--- config.mk ---
export PLATFORM = asap7
export DESIGN_NAME = mod23_stream_acc_flat
export DESIGN_NICKNAME = d
export VERILOG_FILES = /design/src/rtl/mod23_pkg.sv /design/src/rtl/mod23_stream_acc_if.sv /design/src/rtl/mod23_reduce8.sv /design/src/rtl/mod23_stream_acc.sv /design/src/flat_wrapper.sv
export SDC_FILE = /design/constraint.sdc
export NUM_CORES = 1
export LEC_CHECK = 0
export BUFFER_PORTS_ARGS = -buffer_cell BUFx2_ASAP7_75t_R
export CAP_MARGIN = 20
export CORE_UTILIZATION = 30
export CORNER = BC
export DETAILED_ROUTE_END_ITERATION = 8
export GPL_TIMING_DRIVEN = 0
export SLEW_MARGIN = 0
export SYNTH_ARGS = -nofsm -noshare
export SYNTH_HDL_FRONTEND = slang
export SYNTH_SLANG_ARGS = --single-unit
--- constraint.sdc ---
# times in ps, capacitances in fF
create_clock -name clk -period 800 [get_ports clk]
set_input_delay 160 -clock clk [delete_from_list [all_inputs] [get_ports clk]]
set_output_delay 160 -clock clk [all_outputs]
set_load 5 [all_outputs]
--- src/rtl/mod23_pkg.sv ---
// Shared constants and types for the mod-23 multi-word residue accumulator.
package mod23_pkg;

  localparam int MOD23_MODULUS   = 23;
  localparam int MOD23_RADIX_RES = 9;   // 2^16 mod 23
  localparam int RES_W           = 5;

  typedef logic [RES_W-1:0] res_t;

  localparam logic [1:0] ST_IDLE = 2'd0;
  localparam logic [1:0] ST_ACC  = 2'd1;
  localparam logic [1:0] ST_OUT  = 2'd2;

endpackage

--- src/rtl/mod23_stream_acc_if.sv ---
// Beat-in / result-out handshake bundle of the mod-23 stream accumulator.
interface mod23_stream_acc_if;
  import mod23_pkg::*;

  logic in_valid;
  logic in_ready;
  res_t in_r;
  logic in_last;
  logic out_valid;
  logic out_ready;
  res_t out_r;
  logic err_res;
  logic err_len;

  modport master (
    output in_valid, in_r, in_last, out_ready,
    input  in_ready, out_valid, out_r, err_res, err_len
  );

  modport slave (
    input  in_valid, in_r, in_last, out_ready,
    output in_ready, out_valid, out_r, err_res, err_len
  );

endinterface

--- src/rtl/mod23_reduce8.sv ---
// Combinational 8-bit to mod-23 reduction by conditional subtraction of 8, 4, 2 and 1 times 23.
module mod23_reduce8
  import mod23_pkg::*;
(
  input  logic [7:0] sum,
  output res_t       res
);

  logic [7:0] s1;
  logic [7:0] s2;
  logic [7:0] s3;
  logic [7:0] s4;

  // Each stage leaves a value below the next subtrahend, ending in 0..22.
  assign s1  = (sum >= 8'd184) ? sum - 8'd184 : sum;
  assign s2  = (s1  >= 8'd92)  ? s1  - 8'd92  : s1;
  assign s3  = (s2  >= 8'd46)  ? s2  - 8'd46  : s2;
  assign s4  = (s3  >= 8'd23)  ? s3  - 8'd23  : s3;
  assign res = s4[RES_W-1:0];

endmodule

--- src/rtl/mod23_stream_acc.sv ---
// Folds per-word mod-23 residues (MSW first) into the residue of the whole message.
module mod23_stream_acc
  import mod23_pkg::*;
#(
  parameter int MAX_WORDS = 16,
  parameter int MODULUS   = MOD23_MODULUS,
  parameter int RADIX_RES = MOD23_RADIX_RES
)(
  input logic               clk,
  input logic               rst_n,
  mod23_stream_acc_if.slave bus
);

  logic [1:0] state;
  res_t       acc;
  logic [7:0] cnt;
  logic       err_res_q;
  logic       err_len_q;

  logic       accept;
  logic [7:0] sum;
  res_t       acc_next;
  logic [7:0] cnt_next;
  logic       bad_res;
  logic       len_hit;

  assign accept   = bus.in_valid && bus.in_ready;
  // Out-of-range residues enter the sum unreduced; 9*22+31 still fits 8 bits.
  assign sum      = 8'(RADIX_RES) * {3'b000, acc} + {3'b000, bus.in_r};
  assign cnt_next = cnt + 8'd1;
  assign bad_res  = (bus.in_r >= RES_W'(MODULUS));
  assign len_hit  = (cnt_next == 8'(MAX_WORDS)) && !bus.in_last;

  mod23_reduce8 u_reduce (
    .sum (sum),
    .res (acc_next)
  );

  // NOTE: sequential state uses non-blocking assignments so every register
  // samples pre-edge values, independent of statement order.
  always_ff @(posedge clk or negedge rst_n) begin
    if (!rst_n) begin
      state     <= ST_IDLE;
      acc       <= '0;
      cnt       <= '0;
      err_res_q <= 1'b0;
      err_len_q <= 1'b0;
    end else begin
      case (state)
        ST_IDLE, ST_ACC: begin
          if (accept) begin
            acc       <= acc_next;
            err_res_q <= err_res_q | bad_res;
            if (bus.in_last) begin
              state <= ST_OUT;
            end else if (len_hit) begin
              state     <= ST_OUT;
              cnt       <= cnt_next;
              err_len_q <= 1'b1;
            end else begin
              state <= ST_ACC;
              cnt   <= cnt_next;
            end
          end
        end
        ST_OUT: begin
          if (bus.out_ready) begin
            state     <= ST_IDLE;
            acc       <= '0;
            cnt       <= '0;
            err_res_q <= 1'b0;
            err_len_q <= 1'b0;
          end
        end
        default: state <= ST_IDLE;
      endcase
    end
  end

  // The result is only presented while holding it in OUT.
  assign bus.in_ready  = (state != ST_OUT);
  assign bus.out_valid = (state == ST_OUT);
  assign bus.out_r     = (state == ST_OUT) ? acc : '0;
  assign bus.err_res   = err_res_q;
  assign bus.err_len   = err_len_q;

endmodule

--- src/flat_wrapper.sv ---
// flat-port wrapper written by rule: the top's interface ports become plain ports
module mod23_stream_acc_flat import mod23_pkg::*;
#(
  parameter int MAX_WORDS = 16,
  parameter int MODULUS   = MOD23_MODULUS,
  parameter int RADIX_RES = MOD23_RADIX_RES
)
  (clk, rst_n, bus_in_valid, bus_in_r, bus_in_last, bus_out_ready, bus_in_ready, bus_out_valid, bus_out_r, bus_err_res, bus_err_len);
  mod23_stream_acc_if bus_i ();
  input logic clk;
  input logic rst_n;
  input wire logic [$bits(bus_i.in_valid)-1:0] bus_in_valid;
  input wire logic [$bits(bus_i.in_r)-1:0] bus_in_r;
  input wire logic [$bits(bus_i.in_last)-1:0] bus_in_last;
  input wire logic [$bits(bus_i.out_ready)-1:0] bus_out_ready;
  output wire logic [$bits(bus_i.in_ready)-1:0] bus_in_ready;
  output wire logic [$bits(bus_i.out_valid)-1:0] bus_out_valid;
  output wire logic [$bits(bus_i.out_r)-1:0] bus_out_r;
  output wire logic [$bits(bus_i.err_res)-1:0] bus_err_res;
  output wire logic [$bits(bus_i.err_len)-1:0] bus_err_len;
  assign bus_i.in_valid = bus_in_valid;
  assign bus_i.in_r = bus_in_r;
  assign bus_i.in_last = bus_in_last;
  assign bus_i.out_ready = bus_out_ready;
  assign bus_in_ready = bus_i.in_ready;
  assign bus_out_valid = bus_i.out_valid;
  assign bus_out_r = bus_i.out_r;
  assign bus_err_res = bus_i.err_res;
  assign bus_err_len = bus_i.err_len;
  mod23_stream_acc #(.MAX_WORDS(MAX_WORDS), .MODULUS(MODULUS), .RADIX_RES(RADIX_RES)) u_core (.clk(clk), .rst_n(rst_n), .bus(bus_i));
endmodule
# Word level (Yosys, flattened, before mapping)
# Cells that the tools add are included.
dict set report word_totals {
  out_inout_bits 9
  in_bits 10
  elab_cells 60
  register_bits 17
}
dict set report op_classes {
  multipliers 1
  n_bitwise 1
  order_cmp 5
  n_reduce_logical 10
  muxes 24
  eq_ne 8
  n_addsub 6
}
# operator n
set ops {}
lappend ops {{$mux 8} 6}
lappend ops {{$mux 5} 4}
lappend ops {{$pmux 8 s2} 1}
lappend ops {{$pmux 5 s2} 1}
lappend ops {{$add 8x1->8 const B} 1}
lappend ops {{$add 8x5->8} 1}
lappend ops {{$eq 8x5->1 const B} 1}
lappend ops {{$ge 8x5->1 const B} 1}
lappend ops {{$ge 8x6->1 const B} 1}
lappend ops {{$ge 8x7->1 const B} 1}
lappend ops {{$ge 8x8->1 const B} 1}
lappend ops {{$mul 4x5->8 const A} 1}
lappend ops {{$mux 2} 4}
lappend ops {{$sub 8x6->8 const B} 1}
lappend ops {{$sub 8x7->8 const B} 1}
lappend ops {{$sub 8x8->8 const B} 1}
lappend ops {{$ne 2x2->1 const B} 3}
lappend ops {{$ge 5x5->1 const B} 1}
lappend ops {{$mux 1} 5}
lappend ops {{$reduce_and 5->1} 1}
lappend ops {{$sub 5x5->5 const B} 1}
lappend ops {{$ne 2x1->1 const B} 2}
lappend ops {{$pmux 1 s2} 2}
lappend ops {{$pmux 2 s2} 1}
lappend ops {{11 further kinds} 12}

# Depth between registers and ports, before layout
dict set report depth {
  ltp_word 12
  ltp_mapped 22
  ltp_nobuf 20
}

# Cells and area by module
# A second synthesis with hierarchy kept.
dict set report unflattened {
  hier_cells 228
  hier_area_um2 27.964
}
# mod cells_per_inst instances seq_area_each_um2 area_each_um2
set modules_own_cells {}
lappend modules_own_cells {mod23_stream_acc 132 1 6.444 17.758}
lappend modules_own_cells {mod23_reduce8 96 1 0.000 10.206}

# Worst setup path after synthesis
# Ideal clock, no wire load.
dict set report synth_timing {
  path_kind {input -> register}
  from {in bus_in_r[1]}
  to {reg u_core.acc[0]}
  path_slack_ps 164.9
  stages 20
  arrival_ps 620.3
  required_time_ps 785.2
  n_path_buf 0
  setup_ps 14.8
  path_cell_list {XNOR2x2 -> AND3x1 -> FAx1 -> OA21x2 -> OA21x2 -> NOR2x2 -> FAx1 -> INVx1 -> AND3x1 -> INVx1 -> AOI22x1 -> OAI21x1 -> OAI21x1 -> AOI211x1 -> OR4x1 -> OA211x2 -> AOI211x1 -> AO21x1 -> AND4x1 -> AO221x2}
}
dict set report synth_via {
  elab_chain_cells 11
  word_cells_on_any_way 15
  classes_between {5 x add/sub; 4 x order compare; 6 x mux}
}
# item line
set synth_rtl {}
lappend synth_rtl {{from (decl)} flat_wrapper.sv:13} ;# input wire logic [$bits(bus_i.in_r)-1:0] bus_in_r;
lappend synth_rtl {{$add 8x5->8 (*)} mod23_stream_acc.sv:29} ;# assign sum = 8'(RADIX_RES) * {3'b000, acc} + {3'b000, bus.in_r};
lappend synth_rtl {{$sub 8x8->8 / $ge 8x8->1 (equally long branches)} mod23_reduce8.sv:15} ;# assign s1 = (sum >= 8'd184) ? sum - 8'd184 : sum;
lappend synth_rtl {{$mux 8 (*)} mod23_reduce8.sv:15}
lappend synth_rtl {{$sub 8x7->8 / $ge 8x7->1 (equally long branches)} mod23_reduce8.sv:16} ;# assign s2 = (s1 >= 8'd92) ? s1 - 8'd92 : s1;
lappend synth_rtl {{$mux 8 (*)} mod23_reduce8.sv:16}
lappend synth_rtl {{$sub 8x6->8 / $ge 8x6->1 (equally long branches)} mod23_reduce8.sv:17} ;# assign s3 = (s2 >= 8'd46) ? s2 - 8'd46 : s2;
lappend synth_rtl {{$mux 8 (*)} mod23_reduce8.sv:17}
lappend synth_rtl {{$ge 8x5->1 / $sub 5x5->5 (equally long branches)} mod23_reduce8.sv:18} ;# assign s4 = (s3 >= 8'd23) ? s3 - 8'd23 : s3;
lappend synth_rtl {{$mux 5 (*)} mod23_reduce8.sv:18}
lappend synth_rtl {{$mux 5 (*)} mod23_stream_acc.sv:51} ;# if (accept) begin
lappend synth_rtl {{$pmux 5 s2 (*)} mod23_stream_acc.sv:49} ;# case (state)
lappend synth_rtl {{to (signal assigned)} mod23_stream_acc.sv:52} ;# acc <= acc_next;
lappend synth_rtl {{to (decl)} mod23_stream_acc.sv:15} ;# res_t acc;
# Every way passes the cells marked *; elsewhere a longest branch is shown, timed or not. The select of a mux whose other input is x is not followed.
# A chain may end at the register's enable or synchronous reset.

# Worst setup path in the final report
# Same ends and word-level chain as after synthesis.

==> results.toml <==
[yosys]
synth_comb_area_leader = "compound AO/OA/AOI/OAI gates"
ys_types = 35
synthSimpleGateAreaFrac = 0.285
synth-compound-area-share = 0.297
synth.most_common_cell = "AO21x1"
syn_area_per_cell_um2 = 0.122
synth_top_area_frac = 0.211
synth_cells = 251
yosys-top-cells-count = "AO21x1, INVx1, AND3x1"
ys_top_cells_by_area = "DFFASRHQNx1, AO21x1, XNOR2x2, AND3x1, AND2x2"
yosys.area.top_type = "DFFASRHQNx1"
synth-xor-area-share = 0.122
ys_seq_area_frac = 0.211
synthFlopType = "DFFASRHQNx1"
async_reset_ff_frac = 1.00
synth-warning-count = 1
yosys.area_share.adder = 0.0267
syn-cell-area_um2 = 30.6
ys_seq_elements = 17

[finish]
syn_to_final_growth_pct = 14.4
antenna_cells = 0
drive_gt1_frac = 0.323
layout.nets = 303
final_cell_count_no_fill = 362
fin_area_um2 = 34.9

[clocking]
cts.htree.levels = 1
clk_path_buf_depth = 2
cts-resized-gates = 0
clk_latency_ps = 33
cts.sinks = 17
cts-root-buf = "BUFx2"
ctsHoldBuffers = 0
cts_tree = "built"
cts_inserted_buffers = 3
clk_pin_slew_ps = 22
cts_setup_buffers = 0

[critical_path]
reg2reg_depth = 19
reg2reg_slack_ps = 203
crit_path_max_fanout = 9
critical_path_class = "input port to register"
timing.rr.start = "u_core.acc[1]"
cp.required_ps = 820
cp-start-kind = "input port"
r2r-end = "u_core.acc[0]"
crit_arrival_ps = 674
cp-end-kind = "register"

[grt]
grt_pass1_vias = 2199
gr-total-overflow = 0
track_usage = 0.0507
grt_max_degree = 18
grt_pass1_wl_mm = 1.03

[run]
maxCapViolations = 0

[floorplanning]
start_util = 0.305
die-area_um2 = 146
die_w_um = 12.1
core_um2 = 100
die-height_um = 12.1
io_pins = 19
rows = 37

[place]
port_buffers = 17
gp_congestion = 0.546
detailed_place.area_um2 = 34.7
dp_hpwl_um = 482
place_inst = 358

[detailed_routing]
drt_first_pass_iters = 3
antenna_left = 0
m4_length_um = 46
vias_per_cell = 6.75
drt_wl_total_um = 603
drt_iter0_markers = 65
dr_total_vias = 2442
drc = 0
route.m3.wl_um = 295
wl_per_cell_um = 1.67
m2Wirelength_um = 248

[timing]
clock_skew_ps = 2.56
post-route-period-util = 0.818
clock.fmax_mhz = 1530
grt_setup_unrepaired = "no"
setup_viol = 0
report.final.slew_viol_count = 0
relSlewSlack = 0.701
worstMarginPinSlew_ps = 95.6
hold_viol = 0
setup_tns_ps = 0
layout_min_cycle_time_ps = 654

[status]
status = "finished clean"

[hold_path]
hp-start = "u_core.bus.err_len"
min_path_type = "register to register"
holdPathStages = 2
min_to = "u_core.bus.err_len"
==> metal layers <==
| metal | GRT usage | vias up | share of wire |
|---|---|---|---|
| M3 | 0.0980 | 122 | 0.49 |
| M1 | - | 945 | - |
| M2 | 0.131 | 1363 | 0.41 |
| M6 | 0 | 0 | 0 |
| M4 | 0.00486 | 12 | 0.076 |
| M5 | 0.0123 | 0 | 0.022 |
| M7 | 0 | - | 0 |
==> worst max-delay path: stages <==
cell and delay (ps):
BUFx2 13, XNOR2x2 29, AND3x1 17, FAx1 35
OA21x2 26, OA21x2 18, NOR2x2 11, FAx1 39
INVx1 19, AND3x1 23, INVx1 10, AOI22x1 27
OAI21x1 19, OAI21x1 23, AOI211x1 19, OR4x1 37
OA211x2 33, AOI211x1 42, AO21x1 26, AND4x1 23
AO221x2 16
==> cell type report <==
| type | count | area, µm² |
|---|---|---|
| plain buffers | 7 | 0.656 |
| multi-input cells | 201 | 22.3 |
| flip-flops and latches | 17 | 6.44 |
| clock buffers | 4 | 0.292 |
| fillers | 487 | 65.4 |
| tie cells | 17 | 0.744 |
| well taps | 74 | 2.16 |
| inverters | 25 | 1.09 |
| repair buffers | 17 | 1.24 |
==> sequential cells by signal (all words and copies together), names as in the netlist <==
signal	cells
u_core.state	2
u_core.bus.err_res	1
u_core.cnt	8
u_core.bus.err_len	1
u_core.acc	5
==> worst max path at each step <==
stage	startpoint	endpoint	slack, ps	cells after the start
2_1_floorplan	bus_in_r[1]	u_core.acc[0]	165	20
3_3_place_gp	bus_in_r[1]	u_core.acc[0]	114	21
3_5_place_dp	bus_in_r[1]	u_core.acc[0]	112	21
4_1_cts	bus_in_r[1]	u_core.acc[0]	146	21
5_1_grt	bus_in_r[1]	u_core.acc[0]	123	21
6_report	bus_in_r[1]	u_core.acc[0]	146	21
==> cell usage in the layout (no fill, tap or decap), drive strengths merged <==
| master | n |
|---|---|
| BUF | 28 |
| AO21 | 26 |
| INV | 25 |
| AND3 | 23 |
| DFFASRHQN | 17 |
| TIEHI | 17 |
| AND2 | 16 |
| OR3 | 15 |
| XNOR2 | 15 |
| NAND2 | 13 |
| OA21 | 13 |
| NOR2 | 11 |
| XOR2 | 8 |
| AO32 | 8 |
| OAI21 | 7 |
| AOI21 | 7 |
| OA211 | 6 |
| AND4 | 6 |
| OR2 | 4 |
| FA | 4 |
| AO221 | 3 |
| OR4 | 2 |
| NOR3 | 2 |
| AOI22 | 2 |
| AO22 | 2 |
| AOI221 | 2 |
| AOI211 | 2 |
| OA31 | 1 |
| NAND3 | 1 |
| AO31 | 1 |
| AND5 | 1 |
==> stage by stage <==
step	worst slack (ps)	utilization	hold WS (ps)
floorplan	165	-	48.0
global placement	114	0.345	49.4
detailed placement	112	0.345	49.0
CTS	146	0.348	49.7
global route	123	0.348	52.2
finish	146	0.348	49.5
==> logic make-up after synthesis <==
group,after synthesis
AOI/OAI and AO/OA,80
and+or+nand+nor,94
DFF,17
buffers and inverters,32
xor gates and xnor gates,23
adders and majority gates,4
other,1
Power is left out: the tool's default activity adds up to more than one toggle a clock period on the data nets, which glitch-free logic cannot reach.
